$ cat src/rtl/fft_pkg.sv
// fft_pkg: shared types and elaboration-time helpers for the iterative FFT.
//   fft_state_e : LOAD -> COMPUTE -> OUTPUT frame sequencing
//   log2n_ok    : legal point-count range (LOG2N 2..6)
//   bitrev      : bit-reversed load address
//   tw_val      : twiddle W_N^k = cos(2pik/N) - j sin(2pik/N) in Q1.(tw-2), round to nearest
//   rnd_shr     : arithmetic right shift with round-half-up
//   sat_w       : clamp to a signed width, reporting whether clamping happened
package fft_pkg;

  typedef enum logic [1:0] {
    ST_LOAD    = 2'd0,
    ST_COMPUTE = 2'd1,
    ST_OUTPUT  = 2'd2
  } fft_state_e;

  localparam int  LOG2N_MIN = 2;
  localparam int  LOG2N_MAX = 6;
  localparam real PI        = 3.14159265358979323846;

  function automatic bit log2n_ok(input int l);
    return (l >= LOG2N_MIN) && (l <= LOG2N_MAX);
  endfunction

  function automatic int bitrev(input int k, input int bits);
    int r;
    r = 0;
    for (int i = 0; i < bits; i++) r = (r << 1) | ((k >> i) & 1);
    return r;
  endfunction

  // imag=0 gives the real part, imag=1 the (negative-sine) imaginary part.
  function automatic int tw_val(input int k, input int n, input int tw, input bit imag);
    real ang, s, v;
    ang = 2.0 * PI * real'(k) / real'(n);
    s   = real'(longint'(1) << (tw - 2));
    v   = imag ? -$sin(ang) * s : $cos(ang) * s;
    return (v >= 0.0) ? $rtoi(v + 0.5) : -$rtoi(0.5 - v);
  endfunction

  function automatic logic signed [63:0] rnd_shr(input logic signed [63:0] v, input int sh);
    return (v + (64'sd1 <<< (sh - 1))) >>> sh;
  endfunction

  function automatic logic signed [63:0] sat_w(input logic signed [63:0] v, input int w,
                                               output logic hit);
    logic signed [63:0] hi, lo;
    hi  = (64'sd1 <<< (w - 1)) - 64'sd1;
    lo  = -hi - 64'sd1;
    hit = (v > hi) || (v < lo);
    if (v > hi) return hi;
    if (v < lo) return lo;
    return v;
  endfunction

endpackage

$ cat src/rtl/fft_butterfly.sv
// fft_butterfly: combinational radix-2 DIT butterfly.
//   t = B * W (W conjugated when inverse), rounded half-up >> (TW-2), saturated to DW
//   y0 = A + t, y1 = A - t, saturated to DW; ovf flags any clamp in this butterfly.
// Ports: inverse, a_re/a_im, b_re/b_im (DW), w_re/w_im (TW) in; y0_*/y1_* (DW), ovf out.
// Config macro FFT_STAGE_SCALE_EN: halve every output (round half-up) before saturation.
module fft_butterfly
  import fft_pkg::*;
#(
  parameter int DW = 16,
  parameter int TW = 16
) (
  input  logic                 inverse,
  input  logic signed [DW-1:0] a_re,
  input  logic signed [DW-1:0] a_im,
  input  logic signed [DW-1:0] b_re,
  input  logic signed [DW-1:0] b_im,
  input  logic signed [TW-1:0] w_re,
  input  logic signed [TW-1:0] w_im,
  output logic signed [DW-1:0] y0_re,
  output logic signed [DW-1:0] y0_im,
  output logic signed [DW-1:0] y1_re,
  output logic signed [DW-1:0] y1_im,
  output logic                 ovf
);

  // 64-bit working width comfortably holds the DW+TW+1 bit product sums.
  logic signed [63:0] ar, ai, br, bi, wr, wi, p_re, p_im, t_re, t_im;
  logic signed [63:0] s0r, s0i, s1r, s1i;
  logic               h_tr, h_ti, h_0r, h_0i, h_1r, h_1i;

  always_comb begin
    ar   = 64'(a_re);
    ai   = 64'(a_im);
    br   = 64'(b_re);
    bi   = 64'(b_im);
    wr   = 64'(w_re);
    wi   = inverse ? -64'(w_im) : 64'(w_im);
    p_re = br * wr - bi * wi;
    p_im = br * wi + bi * wr;
    t_re = sat_w(rnd_shr(p_re, TW - 2), DW, h_tr);
    t_im = sat_w(rnd_shr(p_im, TW - 2), DW, h_ti);
    s0r  = ar + t_re;
    s0i  = ai + t_im;
    s1r  = ar - t_re;
    s1i  = ai - t_im;
`ifdef FFT_STAGE_SCALE_EN
    s0r  = rnd_shr(s0r, 1);
    s0i  = rnd_shr(s0i, 1);
    s1r  = rnd_shr(s1r, 1);
    s1i  = rnd_shr(s1i, 1);
`endif
    y0_re = DW'(sat_w(s0r, DW, h_0r));
    y0_im = DW'(sat_w(s0i, DW, h_0i));
    y1_re = DW'(sat_w(s1r, DW, h_1r));
    y1_im = DW'(sat_w(s1i, DW, h_1i));
    ovf   = h_tr | h_ti | h_0r | h_0i | h_1r | h_1i;
  end

endmodule

$ cat src/rtl/fft_iter_stream.sv
// fft_iter_stream: N-point (N = 2**LOG2N) iterative radix-2 DIT FFT/IFFT, single buffer.
//   LOAD    : accept N samples (valid/ready), store at bit-reversed address.
//   COMPUTE : LOG2N*N/2 cycles, one in-place butterfly per cycle.
//   OUTPUT  : stream N bins in natural order (valid/ready), then back to LOAD.
// Ports: clk, rst_n (async low); inverse, in_valid/in_ready, in_re/in_im;
//   out_valid/out_ready, out_re/out_im, out_idx, out_last; busy; ovf (sticky per frame).
// Config macro FFT_STAGE_SCALE_EN (in fft_butterfly): per-stage 1/2 scaling, total gain 1/N.
module fft_iter_stream
  import fft_pkg::*;
#(
  parameter int LOG2N = 3,
  parameter int DW    = 16,
  parameter int TW    = 16
) (
  input  logic                    clk,
  input  logic                    rst_n,
  input  logic                    inverse,
  input  logic                    in_valid,
  output logic                    in_ready,
  input  logic signed [DW-1:0]    in_re,
  input  logic signed [DW-1:0]    in_im,
  output logic                    out_valid,
  input  logic                    out_ready,
  output logic signed [DW-1:0]    out_re,
  output logic signed [DW-1:0]    out_im,
  output logic [LOG2N-1:0]        out_idx,
  output logic                    out_last,
  output logic                    busy,
  output logic                    ovf
);

  localparam int N  = 1 << LOG2N;
  localparam int NH = N / 2;
  localparam int SW = $clog2(LOG2N);

  if (!log2n_ok(LOG2N) || (TW < 3) || (DW + TW > 60)) begin : g_bad_cfg
    $error("fft_iter_stream: unsupported LOG2N/DW/TW");
  end

  // Twiddle ROM, evaluated at elaboration.
  logic signed [TW-1:0] rom_re [NH];
  logic signed [TW-1:0] rom_im [NH];
  for (genvar k = 0; k < NH; k++) begin : g_rom
    localparam int WR = tw_val(k, N, TW, 1'b0);
    localparam int WI = tw_val(k, N, TW, 1'b1);
    assign rom_re[k] = TW'(WR);
    assign rom_im[k] = TW'(WI);
  end

  fft_state_e           state;
  logic signed [DW-1:0] mem_re [N];
  logic signed [DW-1:0] mem_im [N];
  logic [LOG2N-1:0]     ld_cnt, ld_addr, top_a, bot_a, lo_mask, bf_ext;
  logic [LOG2N-2:0]     bf_cnt, tw_k;
  logic [SW-1:0]        stg;
  logic                 inv_q;
  logic signed [DW-1:0] y0_re, y0_im, y1_re, y1_im;
  logic                 bf_ovf;

  // Butterfly b of stage s pairs (top, top + 2**s); twiddle W_N^(pos * N / 2**(s+1)).
  always_comb begin
    ld_addr = LOG2N'(bitrev(int'(ld_cnt), LOG2N));
    lo_mask = LOG2N'((1 << stg) - 1);
    bf_ext  = {1'b0, bf_cnt};
    top_a   = ((bf_ext >> stg) << (int'(stg) + 1)) | (bf_ext & lo_mask);
    bot_a   = top_a | (LOG2N'(1) << stg);
    tw_k    = (LOG2N-1)'(int'(bf_ext & lo_mask) << (LOG2N - 1 - int'(stg)));
  end

  fft_butterfly #(.DW(DW), .TW(TW)) u_bfly (
    .inverse (inv_q),
    .a_re    (mem_re[top_a]),
    .a_im    (mem_im[top_a]),
    .b_re    (mem_re[bot_a]),
    .b_im    (mem_im[bot_a]),
    .w_re    (rom_re[tw_k]),
    .w_im    (rom_im[tw_k]),
    .y0_re   (y0_re),
    .y0_im   (y0_im),
    .y1_re   (y1_re),
    .y1_im   (y1_im),
    .ovf     (bf_ovf)
  );

  always_ff @(posedge clk or negedge rst_n) begin
    if (!rst_n) begin
      state     <= ST_LOAD;
      in_ready  <= 1'b0;
      out_valid <= 1'b0;
      busy      <= 1'b0;
      ovf       <= 1'b0;
      inv_q     <= 1'b0;
      ld_cnt    <= '0;
      bf_cnt    <= '0;
      stg       <= '0;
      out_idx   <= '0;
      for (int i = 0; i < N; i++) begin
        mem_re[i] <= '0;
        mem_im[i] <= '0;
      end
    end else begin
      case (state)
        ST_LOAD: begin
          in_ready <= 1'b1;
          if (in_valid && in_ready) begin
            mem_re[ld_addr] <= in_re;
            mem_im[ld_addr] <= in_im;
            if (ld_cnt == '0) begin
              ovf   <= 1'b0;
              inv_q <= inverse;
            end
            ld_cnt <= ld_cnt + 1'b1;  // wraps to 0 for the next frame
            if (ld_cnt == LOG2N'(N - 1)) begin
              state    <= ST_COMPUTE;
              in_ready <= 1'b0;
              busy     <= 1'b1;
            end
          end
        end
        ST_COMPUTE: begin
          mem_re[top_a] <= y0_re;
          mem_im[top_a] <= y0_im;
          mem_re[bot_a] <= y1_re;
          mem_im[bot_a] <= y1_im;
          if (bf_ovf) ovf <= 1'b1;
          bf_cnt <= bf_cnt + 1'b1;
          if (&bf_cnt) begin
            if (stg == SW'(LOG2N - 1)) begin
              stg       <= '0;
              state     <= ST_OUTPUT;
              out_valid <= 1'b1;
            end else begin
              stg <= stg + 1'b1;
            end
          end
        end
        ST_OUTPUT: begin
          if (out_ready) begin
            if (out_idx == LOG2N'(N - 1)) begin
              out_idx   <= '0;
              out_valid <= 1'b0;
              busy      <= 1'b0;
              in_ready  <= 1'b1;
              state     <= ST_LOAD;
            end else begin
              out_idx <= out_idx + 1'b1;
            end
          end
        end
        default: state <= ST_LOAD;
      endcase
    end
  end

  // Natural-order read: DIT with bit-reversed load leaves bin k at address k.
  assign out_re   = out_valid ? mem_re[out_idx] : '0;
  assign out_im   = out_valid ? mem_im[out_idx] : '0;
  assign out_last = out_valid && (out_idx == LOG2N'(N - 1));

endmodule

$ cat config.mk
export PLATFORM = asap7
export DESIGN_NAME = fft_iter_stream
export DESIGN_NICKNAME = d
export VERILOG_FILES = /design/src/rtl/fft_pkg.sv /design/src/rtl/fft_butterfly.sv /design/src/rtl/fft_iter_stream.sv
export SDC_FILE = /design/constraint.sdc
export NUM_CORES = 2
export LEC_CHECK = 0
export ABC_AREA = 0
export BUFFER_PORTS_ARGS = -buffer_cell BUFx2_ASAP7_75t_R
export CORE_UTILIZATION = 40
export CORNER = BC
export DETAILED_ROUTE_END_ITERATION = 8
export GPL_TIMING_DRIVEN = 0
export PLACE_DENSITY_LB_ADDON = 0.1
export SLEW_MARGIN = 30
export SYNTH_ARGS = -nofsm -noshare
export SYNTH_HDL_FRONTEND = slang
export SYNTH_SLANG_ARGS = --single-unit
$ cat constraint.sdc
# times in ps, capacitances in fF
create_clock -name clk -period 3960 [get_ports clk]
set_input_delay 198 -clock clk [delete_from_list [all_inputs] [get_ports clk]]
set_output_delay 198 -clock clk [all_outputs]
set_load 3 [all_outputs]
$ cat asap7_excerpts/config.mk
# From asap7/config.mk (excerpt)
# The design's config.mk overrides what is set with ?=.
export DONT_USE_CELLS          = *x1p*_ASAP7* *xp*_ASAP7*
export DONT_USE_CELLS          += SDF* ICG*
export PLACE_DENSITY ?= 0.60
export MIN_ROUTING_LAYER       ?= M2
export MIN_CLK_ROUTING_LAYER   ?= M4
export MAX_ROUTING_LAYER       ?= M7
$ cat asap7_excerpts/tech.lef
# From asap7/lef/asap7_tech_1x_201209.lef (excerpt)
LAYER M1
  TYPE ROUTING ;
  DIRECTION VERTICAL ;
  PITCH 0.036 ;
  WIDTH 0.018 ;
END M1
LAYER M2
  TYPE ROUTING ;
  DIRECTION HORIZONTAL ;
  WIDTH 0.018 ;
  PITCH 0.045 0.036 ;
END M2
LAYER M3
  TYPE ROUTING ;
  DIRECTION VERTICAL ;
  PITCH 0.036 ;
  WIDTH 0.018 ;
END M3
LAYER M4
  TYPE ROUTING ;
  DIRECTION HORIZONTAL ;
  PITCH 0.048 ;
  WIDTH 0.024 ;
END M4
LAYER M5
  TYPE ROUTING ;
  DIRECTION VERTICAL ;
  PITCH 0.048 ;
  WIDTH 0.024 ;
END M5
LAYER M6
  TYPE ROUTING ;
  DIRECTION HORIZONTAL ;
  PITCH 0.064 ;
  WIDTH 0.032 ;
END M6
LAYER M7
  TYPE ROUTING ;
  DIRECTION VERTICAL ;
  PITCH 0.064 ;
  WIDTH 0.032 ;
  TYPE ROUTING ;
  DIRECTION VERTICAL ;
END M7
# From asap7/lef/asap7sc7p5t_28_R_1x_220121a.lef (excerpt)
SITE asap7sc7p5t
  CLASS CORE ;
  SIZE 0.054 BY 0.270 ;
END asap7sc7p5t
$ cat asap7_excerpts/setRC.tcl
# From asap7/setRC.tcl (excerpt)
# Resistance in kohm and capacitance in fF, per um of wire. Final timing uses extracted values instead.
set_layer_rc -layer M2 -resistance 4.62311E-02 -capacitance 1.84542E-01
set_layer_rc -layer M3 -resistance 3.63251E-02 -capacitance 1.53955E-01
set_layer_rc -layer M4 -resistance 2.03083E-02 -capacitance 1.89434E-01
set_layer_rc -layer M5 -resistance 1.93005E-02 -capacitance 1.71593E-01
set_layer_rc -layer M6 -resistance 1.18619E-02 -capacitance 1.76146E-01
set_layer_rc -layer M7 -resistance 1.25311E-02 -capacitance 1.47030E-01
set_wire_rc -signal -resistance 3.23151E-02 -capacitance 1.73323E-01
set_wire_rc -clock -resistance 5.13971E-02 -capacitance 1.44549E-01
$ cat asap7_excerpts/cells.lib
/* Parts of the Liberty data used for synthesis and timing (excerpt, values as in the source).
   Cells: for some kinds of gate, the type with the most instances after synthesis. It also covers
   part of the worst setup path after layout. Some of that path's arcs have their delay table, in
   full. All files have the units and conditions of the first. Other cells, attributes and tables
   are omitted. */
/* asap7/lib/NLDM/asap7sc7p5t_AO_RVT_FF_nldm_211120.lib.gz */
library (asap7sc7p5t_AO_RVT_FF_nldm_211120) {
  delay_model : table_lookup;
  capacitive_load_unit (1,ff);
  leakage_power_unit : "1pW";
  time_unit : "1ps";
  voltage_unit : "1V";
  input_threshold_pct_fall : 50;
  input_threshold_pct_rise : 50;
  nom_temperature : 0;
  nom_voltage : 0.77;
  output_threshold_pct_fall : 50;
  output_threshold_pct_rise : 50;
  slew_lower_threshold_pct_fall : 10;
  slew_lower_threshold_pct_rise : 10;
  slew_upper_threshold_pct_fall : 90;
  slew_upper_threshold_pct_rise : 90;
  operating_conditions (PVT_0P77V_0C) {
    process : 1;
    temperature : 0;
    voltage : 0.77;
  }
  cell (AO21x1_ASAP7_75t_R) {
    area : 0.08748;
    leakage_power () {
      value : 82.0151;
    }
    pin (Y) {
      direction : output;
      function : "(A1 * A2) + (B)";
      max_capacitance : 46.08;
    }
    pin (A1) {
      direction : input;
      capacitance : 0.620008;
    }
    pin (A2) {
      direction : input;
      capacitance : 0.634173;
    }
    pin (B) {
      direction : input;
      capacitance : 0.634463;
    }
  }
}
/* asap7/lib/NLDM/asap7sc7p5t_INVBUF_RVT_FF_nldm_220122.lib.gz */
library (asap7sc7p5t_INVBUF_RVT_FF_nldm_211120) {
  lu_table_template (delay_template_7x7_x1) {
    variable_1 : input_net_transition;
    variable_2 : total_output_net_capacitance;
  }
  cell (BUFx2_ASAP7_75t_R) {
    area : 0.0729;
    leakage_power () {
      value : 86.9786;
    }
    pin (Y) {
      direction : output;
      function : "A";
      max_capacitance : 92.16;
    }
    pin (A) {
      direction : input;
      capacitance : 0.577042;
    }
  }
  cell (BUFx3_ASAP7_75t_R) {
    area : 0.08748;
    pin (Y) {
      direction : output;
      function : "A";
      max_capacitance : 92.16;
      timing () {
        related_pin : "A";
        timing_sense : positive_unate;
        timing_type : combinational;
        cell_fall (delay_template_7x7_x1) {
          index_1 ("5, 10, 20, 40, 80, 160, 320");
          index_2 ("1.44, 2.88, 5.76, 11.52, 23.04, 46.08, 92.16");
          values ( \
            "12.1753, 13.7857, 16.5021, 21.2998, 30.376, 48.2728, 83.9723", \
            "13.7892, 15.4008, 18.1104, 22.91, 31.9999, 49.9048, 85.5989", \
            "16.8735, 18.4813, 21.196, 26.0084, 35.091, 52.977, 88.6855", \
            "21.4569, 23.1935, 26.0286, 30.9357, 40.0614, 57.9568, 93.6266", \
            "27.9178, 29.7985, 32.795, 37.8172, 47.0131, 64.9496, 100.498", \
            "36.7644, 38.8452, 42.1467, 47.4446, 56.6964, 74.5096, 110.114", \
            "49.6091, 51.953, 55.6697, 61.3955, 71.0156, 88.8578, 124.479" \
          );
        }
      }
    }
    pin (A) {
      direction : input;
      capacitance : 0.693513;
    }
  }
  cell (INVx1_ASAP7_75t_R) {
    area : 0.04374;
    leakage_power () {
      value : 32.6162;
    }
    pin (Y) {
      direction : output;
      function : "!A";
      max_capacitance : 46.08;
    }
    pin (A) {
      direction : input;
      capacitance : 0.683716;
    }
  }
}
/* asap7/lib/NLDM/asap7sc7p5t_SIMPLE_RVT_FF_nldm_211120.lib.gz */
library (asap7sc7p5t_SIMPLE_RVT_FF_nldm_250407) {
  lu_table_template (delay_template_7x7) {
    variable_1 : input_net_transition;
    variable_2 : total_output_net_capacitance;
  }
  cell (AND3x1_ASAP7_75t_R) {
    area : 0.08748;
    pin (Y) {
      direction : output;
      function : "(A * B * C)";
      max_capacitance : 46.08;
      timing () {
        related_pin : "B";
        timing_sense : positive_unate;
        timing_type : combinational;
        cell_fall (delay_template_7x7) {
          index_1 ("5, 10, 20, 40, 80, 160, 320");
          index_2 ("0.72, 1.44, 2.88, 5.76, 11.52, 23.04, 46.08");
          values ( \
            "10.8454, 12.7687, 16.2732, 23.0114, 36.3537, 62.9726, 116.187", \
            "12.4947, 14.4225, 17.9346, 24.6822, 38.0235, 64.6579, 117.846", \
            "15.1641, 17.1399, 20.6945, 27.4595, 40.8074, 67.4398, 120.656", \
            "18.8253, 20.8739, 24.4796, 31.3095, 44.6898, 71.3303, 124.556", \
            "23.7961, 25.9827, 29.6995, 36.5348, 49.9516, 76.6441, 129.84", \
            "30.5051, 32.9509, 36.8865, 43.797, 57.201, 83.882, 137.18", \
            "39.6131, 42.4419, 46.8065, 54.0405, 67.4472, 94.164, 147.423" \
          );
        }
      }
    }
    pin (A) {
      direction : input;
      capacitance : 0.653322;
    }
    pin (B) {
      direction : input;
      capacitance : 0.612447;
    }
    pin (C) {
      direction : input;
      capacitance : 0.645417;
    }
  }
  cell (FAx1_ASAP7_75t_R) {
    area : 0.20412;
    cell_leakage_power : 145.43;
    leakage_power () {
      value : 145.43;
    }
    pin (CON) {
      direction : output;
      function : "(!A * !B) + (!A * !CI) + (!B * !CI)";
      max_capacitance : 46.08;
    }
    pin (SN) {
      direction : output;
      function : "(A * B * !CI) + (A * !B * CI) + (!A * B * CI) + (!A * !B * !CI)";
      max_capacitance : 46.08;
    }
    pin (A) {
      direction : input;
      capacitance : 2.04328;
    }
    pin (B) {
      direction : input;
      capacitance : 2.24198;
    }
    pin (CI) {
      direction : input;
      capacitance : 1.65129;
    }
  }
  cell (XNOR2x2_ASAP7_75t_R) {
    area : 0.16038;
    cell_leakage_power : 154.365;
    leakage_power () {
      value : 154.365;
    }
    pin (Y) {
      direction : output;
      function : "(A * B) + (!A * !B)";
      max_capacitance : 92.16;
    }
    pin (A) {
      direction : input;
      capacitance : 1.08224;
    }
    pin (B) {
      direction : input;
      capacitance : 1.01434;
    }
  }
}
/* asap7/lib/NLDM/asap7sc7p5t_SEQ_RVT_FF_nldm_220123.lib */
library (asap7sc7p5t_SEQ_RVT_FF_nldm_220123) {
  lu_table_template (delay_template_7x7) {
    variable_1 : input_net_transition;
    variable_2 : total_output_net_capacitance;
  }
  cell (DFFASRHQNx1_ASAP7_75t_R) {
    area : 0.37908;
    pin (QN) {
      direction : output;
      function : "IQN";
      max_capacitance : 46.08;
      timing () {
        related_pin : "CLK";
        timing_sense : non_unate;
        timing_type : rising_edge;
        cell_fall (delay_template_7x7) {
          index_1 ("5, 10, 20, 40, 80, 160, 320");
          index_2 ("0.72, 1.44, 2.88, 5.76, 11.52, 23.04, 46.08");
          values ( \
            "36.5224, 40.4407, 46.7566, 56.3899, 71.9257, 99.6584, 153.253", \
            "38.0546, 41.9779, 48.2945, 57.9249, 73.4601, 101.169, 154.744", \
            "40.8568, 44.7739, 51.0991, 60.73, 76.2625, 103.966, 157.508", \
            "45.0069, 48.9207, 55.2367, 64.8754, 80.4174, 108.155, 161.747", \
            "50.5199, 54.4289, 60.7485, 70.3828, 85.9414, 113.695, 167.257", \
            "57.7569, 61.6462, 67.9493, 77.5765, 93.1119, 120.851, 174.49", \
            "66.8251, 70.6945, 76.9778, 86.5942, 102.135, 129.85, 183.41" \
          );
        }
      }
    }
    pin (CLK) {
      direction : input;
      capacitance : 0.503152;
    }
    pin (D) {
      direction : input;
      capacitance : 0.623429;
    }
    pin (RESETN) {
      direction : input;
      capacitance : 0.802909;
    }
    pin (SETN) {
      direction : input;
      capacitance : 1.16446;
    }
    ff (IQN,IQNN) {
      clear : "!SETN";
      clocked_on : "CLK";
      next_state : "!D";
      preset : "!RESETN";
    }
  }
}
==> After elaboration in Yosys (flattened, before gate mapping) <==
Cells that the tools add are included.
{ "word_totals": {"register_bits": 273, "inputBits": 37, "out_inout_bits": 40, "elab_cells": 238} }
{ "classes": {"n_addsub": 16, "multipliers": 4, "order_cmp": 20, "eq_ne": 13, "shift": 5, "muxes": 111, "bitwise_logic": 16, "reduce_logical": 27} }
{ "op_table": {"columns": ["op", "n"], "rows": [
  ["bitwise mux 128 bit", 6],
  ["two-way mux 16 bit", 37],
  ["two-way mux 64 bit", 9],
  ["one-hot mux 128 bit (2 select lines)", 2],
  ["binary-select mux 16 bit (select 3 bit)", 6],
  ["> comparator 64 x 16 -> 1 bit (second input constant)", 4],
  ["less-than comparator 64 x 16 -> 1 bit (second input constant)", 4],
  ["two-way mux 128 bit", 2],
  ["demux 16 bit (select 3 bit)", 3],
  ["adder 16 x 64 -> 64 bit", 2],
  ["adder 64 x 15 -> 64 bit (second input constant)", 2],
  ["multiplier 16 x 64 -> 64 bit", 2],
  ["subtractor 16 x 64 -> 64 bit", 2],
  ["> comparator 50 x 16 -> 1 bit (second input constant)", 2],
  ["less-than comparator 50 x 16 -> 1 bit (second input constant)", 2],
  ["adder 64 bit", 1],
  ["binary-select mux 16 bit (select 2 bit)", 2],
  ["multiplier 16 x 16 -> 32 bit", 2],
  ["negator 16 -> 64 bit", 1],
  ["subtractor 64 bit", 1],
  ["<< shifter 3 x 32 -> 2 bit", 1],
  ["two-way mux 1 bit", 31],
  ["greater-or-equal comparator 4 bit (second input constant)", 4],
  ["inequality test 2 bit (second input constant)", 8],
  ["34 further kinds", 76]
]} }

==> Depth between registers and ports, before layout <==
{ "logic_depth": {"depth_word": 27, "ltp_mapped": 87, "depth_no_buf": 75} }

==> Hierarchy <==
A second synthesis with hierarchy kept.
{ "hier_totals": {"cells_unflattened": 9606, "area_unflattened_um2": 1064.150} }
{ "by_module_without_submodules": {"columns": ["mod", "n_inst", "cells_per_inst", "area_each_um2", "seq_area_each_um2"], "rows": [
  ["fft_butterfly", 1, 6697, 710.790, 0.000],
  ["fft_iter_stream", 1, 2909, 353.361, 103.489]
]} }

==> Worst setup path after synthesis <==
OpenSTA, ideal clock, no wires.
{ "synth_path": {"path_type": "flip-flop to flip-flop", "start": "register bf_cnt[0]", "end": "register mem_re[32] in the netlist's numbering", "setup_time_ps": 5.7, "arrival_time_ps": 1931.5, "required_ps": 3954.3, "path_slack_ps": 2022.7, "stages_incl_launch_ff": 81, "n_path_buf": 13, "period_less_slack_ps": 1937.3, "cell_sequence": "DFFASRHQNx1 BUFx6f BUFx6f BUFx3 BUFx3 BUFx3 BUFx2 BUFx2 BUFx2 BUFx2 BUFx2 AND3x1 AO21x1 OA22x2 OA211x2 OA21x2 BUFx2 OR3x1 [45 not listed] NAND2x1 FAx1 OR5x1 NAND3x1 MAJx2 MAJx2 MAJx2 AOI21x1 OAI22x1 AND4x1 AO221x1 OAI21x1 NAND2x1 NAND2x1 BUFx6f AO21x2 AO32x1 AO221x1"} }
{ "synth_between": {"elab_chain_len": 25, "elab_cells_between_ends": 70, "cone_classes": "5 x add/sub; 2 x mul; 10 x order compare; 3 x shift; 41 x mux; 7 x bitwise; 2 x reduce/logical"} }
{ "synth_lines": {"columns": ["item", "line", "rtl"], "rows": [
  ["start: declaration", "fft_iter_stream.sv:54", "logic [LOG2N-2:0] bf_cnt, tw_k;"],
  ["start signal: assignment", "fft_iter_stream.sv:126", "bf_cnt <= bf_cnt + 1'b1;"],
  ["bitwise AND 2 x 3 -> 3 bit or >> shifter 2 x 2 -> 3 bit (tied branches)", "fft_iter_stream.sv:65, fft_iter_stream.sv:67", null],
  ["<< shifter 3 x 32 -> 2 bit or << shifter 3 x 3 -> 3 bit (tied branches)", "fft_iter_stream.sv:67, fft_iter_stream.sv:65", null],
  ["inverter 2 -> 3 bit (implied by the code) or bitwise OR 3 bit (tied branches)", "fft_iter_stream.sv:76, fft_iter_stream.sv:77, fft_iter_stream.sv:65", null],
  ["binary-select mux 16 bit (select 2 bit) or bitwise OR 3 bit (tied branches)", "fft_iter_stream.sv:77, fft_iter_stream.sv:66", null],
  ["two-way mux 16 bit (implied by the code) or inverter 3 -> 4 bit (tied branches)", null, null],
  ["two-way mux 16 bit (implied by the code) (tied with other cells)", "fft_iter_stream.sv:77", ".w_im (rom_im[tw_k]),"],
  ["negator 16 -> 64 bit (tied with other cells)", "fft_butterfly.sv:37", "wi = inverse ? -64'(w_im) : 64'(w_im);"],
  ["two-way mux 64 bit (tied with other cells)", "fft_butterfly.sv:37", null],
  ["[8 not listed]", null, null],
  ["adder 16 x 64 -> 64 bit", "fft_butterfly.sv:42", "s0r = ar + t_re;"],
  ["less-than comparator 64 x 16 -> 1 bit", "fft_pkg.sv:51", "if (v < lo) return lo;"],
  ["two-way mux 1 bit (2 in series)", "fft_pkg.sv:51", null],
  ["two-way mux 16 bit", "fft_pkg.sv:52", "return v;"],
  ["two-way mux 16 bit", "fft_pkg.sv:51", null],
  ["bitwise mux 128 bit", "fft_iter_stream.sv:121", "mem_re[top_a] <= y0_re;"],
  ["bitwise mux 128 bit *", "fft_iter_stream.sv:123", "mem_re[bot_a] <= y1_re;"],
  ["one-hot mux 128 bit (2 select lines) *", "fft_iter_stream.sv:102", "case (state)"],
  ["end signal: indexed assignment", "fft_iter_stream.sv:106", "mem_re[ld_addr] <= in_re;"],
  ["end signal: indexed assignment", "fft_iter_stream.sv:121", null],
  ["end signal: indexed assignment", "fft_iter_stream.sv:123", null],
  ["end: declaration", "fft_iter_stream.sv:51", "logic signed [DW-1:0] mem_re [N];"]
]} }
Mark *: on every way between the ends. The rest lies on a longest branch, timed or not. The select of a mux whose other input is x is not followed.
A chain may end at the register's enable or synchronous reset.

==> Worst setup path in the final report <==
{ "layout_path": {"start": "register bf_cnt[0]", "end": "register mem_re[64] in the netlist's numbering"} }
The elaborated chain is that of the path after synthesis.

==> The excerpt's cells in the synthesized netlist <==
{ "synth_cells_by_type": {"columns": ["lib_cell", "n", "total_area_um2"], "rows": [
  ["INVx1", 1270, 55.550],
  ["FAx1", 593, 121.043],
  ["XNOR2x2", 542, 86.926],
  ["AO21x1", 523, 45.752],
  ["BUFx2", 491, 35.794],
  ["AND3x1", 417, 36.479],
  ["DFFASRHQNx1", 273, 103.489],
  ["BUFx3", 25, 2.187],
  ["other types (48)", 3656, 413.401],
  ["all cells", 7790, 900.621]
]} }

==> Cell delays on the worst setup path of the routed design <==
With extracted wires. A load is pins plus wire; the timer also models wire resistance, so a delay can differ from the table's value at that load.
{ "layout_path_start": {"path_type": "flip-flop to flip-flop", "launch_clock_arrival_ps": 67.9} }
{ "layout_path_arcs": {"columns": ["lib_cell", "arc", "edges", "wire_delay_in_ps", "in_slew_ps", "fanout", "load_cap_fF", "arc_delay_ps"], "rows": [
  ["DFFASRHQNx1", "CLK to QN", "rise to fall", 0.0, 22.6, 4, 4.82, 57.9],
  ["BUFx6f", "A to Y", "fall to fall", 0.4, 38.4, 10, 11.34, 24.1],
  ["BUFx6f", "A to Y", "fall to fall", 1.5, 15.8, 10, 13.31, 19.1],
  ["BUFx3", "A to Y", "fall to fall", 1.1, 16.7, 10, 9.80, 22.9],
  ["BUFx3", "A to Y", "fall to fall", 0.5, 21.0, 10, 8.59, 22.8],
  ["BUFx3", "A to Y", "fall to fall", 1.2, 19.6, 10, 12.41, 24.6],
  ["BUFx2", "A to Y", "fall to fall", 4.1, 28.7, 10, 14.34, 35.0],
  ["BUFx2", "A to Y", "fall to fall", 0.4, 42.1, 10, 16.43, 38.5],
  ["BUFx2", "A to Y", "fall to fall", 8.6, 55.0, 10, 17.51, 42.6],
  ["BUFx2", "A to Y", "fall to fall", 2.6, 52.8, 10, 14.25, 37.7],
  ["BUFx2", "A to Y", "fall to fall", 7.1, 48.2, 10, 14.32, 38.8],
  ["AND3x1", "B to Y", "fall to fall", 5.1, 45.1, 1, 0.73, 19.5],
  ["[57 not listed]", null, null, null, null, null, null, null],
  ["MAJx2", "C to Y", "fall to fall", 0.2, 12.4, 1, 1.23, 21.0],
  ["MAJx2", "C to Y", "fall to fall", 0.1, 9.0, 2, 2.24, 21.8],
  ["AO21x1", "A2 to Y", "fall to fall", 0.4, 12.0, 3, 3.11, 21.7],
  ["AOI21x1", "A2 to Y", "fall to rise", 0.4, 19.0, 2, 2.57, 15.5],
  ["MAJx2", "C to Y", "rise to rise", 0.4, 21.6, 8, 9.89, 31.1],
  ["INVx1", "A to Y", "rise to fall", 0.8, 37.8, 2, 1.42, 12.6],
  ["AO21x1", "B to Y", "fall to fall", 0.1, 15.6, 6, 3.97, 25.7],
  ["BUFx2", "A to Y", "fall to fall", 0.2, 23.6, 10, 7.90, 26.9],
  ["AO21x1", "A1 to Y", "fall to fall", 1.8, 25.0, 7, 9.15, 36.8],
  ["AO221x1", "B2 to Y", "fall to fall", 7.2, 57.2, 1, 0.72, 31.5],
  ["AO21x1", "B to Y", "fall to fall", 0.1, 9.6, 1, 0.85, 16.4],
  ["OA21x2", "B to Y", "fall to fall", 0.1, 8.6, 1, 0.69, 12.6]
]} }
{ "layout_capture": {"arrival_time_ps": 2334.9, "required_ps": 4016.7, "path_slack_ps": 1681.8} }

==> results.py <==
metrics = {
    "run_status": {
        "run_status": "complete, no violations",
    },
    "worst_setup_path": {
        "crit_cells": 79,
        "rrSetupSlack_ps": 1682,
        "critical_path.max_stage_delay_ps": 92,
        "maximum_fanout_encountered_on_the_critical_timing_path": 10,
        "timing_worst_setup_path_type": "reg2reg",
        "crit_buf_inv": 19,
        "worst_path_most_repeated_cell": "MAJx2_ASAP7_75t_R",
        "worst-r2r-cell-count": 79,
        "worstSetupEndpointType": "flop",
        "critical_path_required_ps": 4017,
        "worstPathArrival_ps": 2335,
        "path_delay_family": "adder cells",
        "critical_path.startpoint_type": "flop",
        "timing.critical_path.slowest_stage_cell": "FAx1_ASAP7_75t_R",
    },
    "routing": {
        "totalWireLength_um": 38800,
        "wire_per_inst_um": 4.51,
        "vias_per_cell": 9.56,
        "drt_iter0_markers": 2556,
        "drtAntennaViolNets": 0,
        "via_count": 82300,
        "drc": 0,
        "first_pass_iters": 8,
    },
    "worst_hold_path": {
        "min-delay-path-class": "reg2reg",
        "timing.hold.worst_path_depth": 1,
    },
    "clock_tree": {
        "cts.reportedPaths.clkPinSlew_ps": 23,
        "number_of_h_tree_levels": 1,
        "cts_buffer_depth": 3,
        "total_number_of_clock_tree_sinks": 273,
        "gates_resized_cts_repair": 0,
        "cts_made_buffers": 17,
        "clk_root_buffer_cell": "BUFx16f_ASAP7_75t_R",
        "tritoncts": "done",
        "post-cts-setup-buffers": 0,
        "clk_latency_ps": 69,
        "hold_buffers": 0,
    },
    "placed_design": {
        "finalWeightedCongestion": 0.775,
        "dp_hpwl_um": 32000,
        "port-buffer-count": 76,
        "dp_worst_setup_slack_ps": 1740,
    },
    "die": {
        "number_of_top_level_design_ports": 77,
        "die_w_um": 49.5,
        "floorplan.initialDensity_pct": 40.2,
        "floorplan.core_area_sq_um": 2240,
        "rows": 175,
        "die-height_um": 49.5,
        "die_area_sq_um": 2450,
    },
    "sta": {
        "final-setup-viol-count": 0,
        "timing_max_transition_violations_final": 0,
        "tightest_pin_transition_ps": 246,
        "setup_ws_post_layout_ps": 1682,
        "fin_crit_ps": 2278,
        "rsz0062_at_grt": "no",
        "clock_skew_ps": 10.5,
        "timing.final.crit_share_pct": 57.5,
        "fmax_mhz": 439,
        "tns_ps": 0,
        "slew_headroom_pct": 23.0,
        "timing_hold_violations_final": 0,
    },
    "logic_synthesis": {
        "synth_area_sq_um": 901,
        "ys_warn_count": 1,
        "syn_avg_cell_area_sq_um": 0.116,
        "async_reset_ff_share_pct": 100,
        "yosys_most_used_dff": "DFFASRHQNx1_ASAP7_75t_R",
        "synthesis.instances": 7790,
        "synth-seq-area-share_pct": 11.5,
        "synthDistinctLibCells": 56,
        "synth_seq_cells": 273,
    },
    "grt": {
        "grt_first_pass_wirelength_um": 51300,
        "total_congestion_overflow": 0,
        "grt_max_degree": 71,
        "grt_pass1_vias": 69000,
        "global_route.usage.total_pct": 18.2,
    },
    "final_layout": {
        "areaGrowthSynthToFinish_pct": 4.50,
        "nets": 8791,
        "share_of_post_route_cells_with_drive_strength_above_1_pct": 34.6,
        "final_core_utilization_pct": 42.0,
        "diodes": 0,
    },
    "job": {
        "max_capacitance_violation_count": 0,
    },
}
==> layout by cell type (no fill, tap or decap), drive strengths merged, types with 230 or more instances in the layout <==
| cell type | instances |
|---|---|
| XNOR2 | 546 |
| OA211 | 234 |
| AO221 | 283 |
| NAND2 | 419 |
| AO21 | 546 |
| OA21 | 245 |
| AND2 | 350 |
| OR3 | 276 |
| TIEHI | 273 |
| NOR2 | 295 |
| FA | 593 |
| BUF | 639 |
| AND3 | 417 |
| MAJ | 230 |
| XOR2 | 239 |
| DFFASRHQN | 273 |
| INV | 1281 |
==> logic make-up after synthesis <==
group	count (synthesis)	synth area share (%)
and+or+nand+nor	2101	20.9
adders and majority gates	823	16.8
xor gates and xnor gates	785	14.0
DFF	273	11.5
other	1	0.00486
buffers and inverters	1812	10.8
AOI/OAI and AO/OA	1995	26.1
==> stage by stage <==
step / std cells / area (sq um) / hold WS, ps
2_1_floorplan: 8062 / 913 / 37.4
3_3_place_gp: 8576 / 931 / 38.6
3_5_place_dp: 8580 / 932 / 39.2
4_1_cts: 8609 / 941 / 39.8
5_1_grt: 8609 / 941 / 40.4
6_report: 8609 / 941 / 40.1
==> cells in the mapped netlist (6+ instances only) <==
| master | n | area, sq um |
|---|---|---|
| INVx1_ASAP7_75t_R | 1270 | 55.5 |
| FAx1_ASAP7_75t_R | 593 | 121 |
| XNOR2x2_ASAP7_75t_R | 542 | 86.9 |
| AO21x1_ASAP7_75t_R | 523 | 45.8 |
| BUFx2_ASAP7_75t_R | 491 | 35.8 |
| NAND2x1_ASAP7_75t_R | 419 | 36.7 |
| AND3x1_ASAP7_75t_R | 417 | 36.5 |
| AND2x2_ASAP7_75t_R | 348 | 30.4 |
| NOR2x1_ASAP7_75t_R | 295 | 25.8 |
| AO221x1_ASAP7_75t_R | 282 | 41.1 |
| OR3x1_ASAP7_75t_R | 275 | 24.1 |
| DFFASRHQNx1_ASAP7_75t_R | 273 | 103 |
| OA21x2_ASAP7_75t_R | 245 | 25.0 |
| XOR2x2_ASAP7_75t_R | 238 | 38.2 |
| OA211x2_ASAP7_75t_R | 234 | 27.3 |
| MAJx2_ASAP7_75t_R | 230 | 30.2 |
| AO32x1_ASAP7_75t_R | 203 | 23.7 |
| OR2x2_ASAP7_75t_R | 187 | 16.4 |
| AO22x1_ASAP7_75t_R | 142 | 18.6 |
| AOI21x1_ASAP7_75t_R | 87 | 10.1 |
| OAI21x1_ASAP7_75t_R | 85 | 9.91 |
| OR4x1_ASAP7_75t_R | 59 | 6.02 |
| AND4x1_ASAP7_75t_R | 56 | 5.72 |
| OA22x2_ASAP7_75t_R | 35 | 5.10 |
| OA31x2_ASAP7_75t_R | 27 | 5.90 |
| BUFx3_ASAP7_75t_R | 25 | 2.19 |
| AO21x2_ASAP7_75t_R | 23 | 2.35 |
| AO31x2_ASAP7_75t_R | 22 | 5.13 |
| OA222x2_ASAP7_75t_R | 22 | 3.85 |
| OAI22x1_ASAP7_75t_R | 18 | 2.62 |
| NAND3x1_ASAP7_75t_R | 17 | 2.73 |
| BUFx6f_ASAP7_75t_R | 16 | 2.33 |
| AOI22x1_ASAP7_75t_R | 15 | 2.19 |
| AOI211x1_ASAP7_75t_R | 10 | 1.75 |
| OR5x1_ASAP7_75t_R | 9 | 1.05 |
| AO211x2_ASAP7_75t_R | 8 | 1.87 |
| NOR3x1_ASAP7_75t_R | 7 | 1.12 |
| AND5x1_ASAP7_75t_R | 6 | 0.700 |
==> flip-flops by register name, indices dropped and copies added, names as in the netlist, 2 cells and up <==
| signal | cells |
|---|---|
| state | 2 |
| ld_cnt | 3 |
| stg | 2 |
| out_idx | 3 |
| mem_im | 128 |
| mem_re | 128 |
| bf_cnt | 2 |
==> per-layer routing <==
metal,global-route usage [%],vias up,wire [um]
M1,-,25700,-
M2,36.8,46800,11900
M3,37.7,8204,18600
M4,7.51,1478,5540
M5,6.88,89,2560
M6,0.175,13,99
M7,0.0902,-,31
==> path summary, 6_finish.rpt <==
check / end / from
max in group asynchronous: mem_re[54]$_DFFE_PN0P_ / rst_n
worst max register to register: mem_re[64]$_DFFE_PN0P_ / bf_cnt[0]$_DFFE_PN0P_
min in group asynchronous: mem_im[119]$_DFFE_PN0P_ / rst_n
worst min register to register: ovf$_DFFE_PN0P_ / ovf$_DFFE_PN0P_
worst max-delay path: mem_re[64]$_DFFE_PN0P_ / bf_cnt[0]$_DFFE_PN0P_
worst min-delay path: ovf$_DFFE_PN0P_ / ovf$_DFFE_PN0P_
==> area by class of cell <==
| class | instances | area (sq um) |
|---|---|---|
| fillers | 12200 | 1300 |
| multi-input cells | 5704 | 700 |
| flip-flops and latches | 273 | 103 |
| inverters | 1276 | 55.9 |
| plain buffers | 536 | 41.1 |
| well taps | 438 | 12.8 |
| tie cells | 273 | 11.9 |
| clock buffers | 23 | 8.00 |
| repair buffers | 80 | 6.93 |
| clock inverters | 6 | 0.889 |
Power is left out: the tool's default activity adds up to more than one toggle a clock period on the data nets, which glitch-free logic cannot reach.
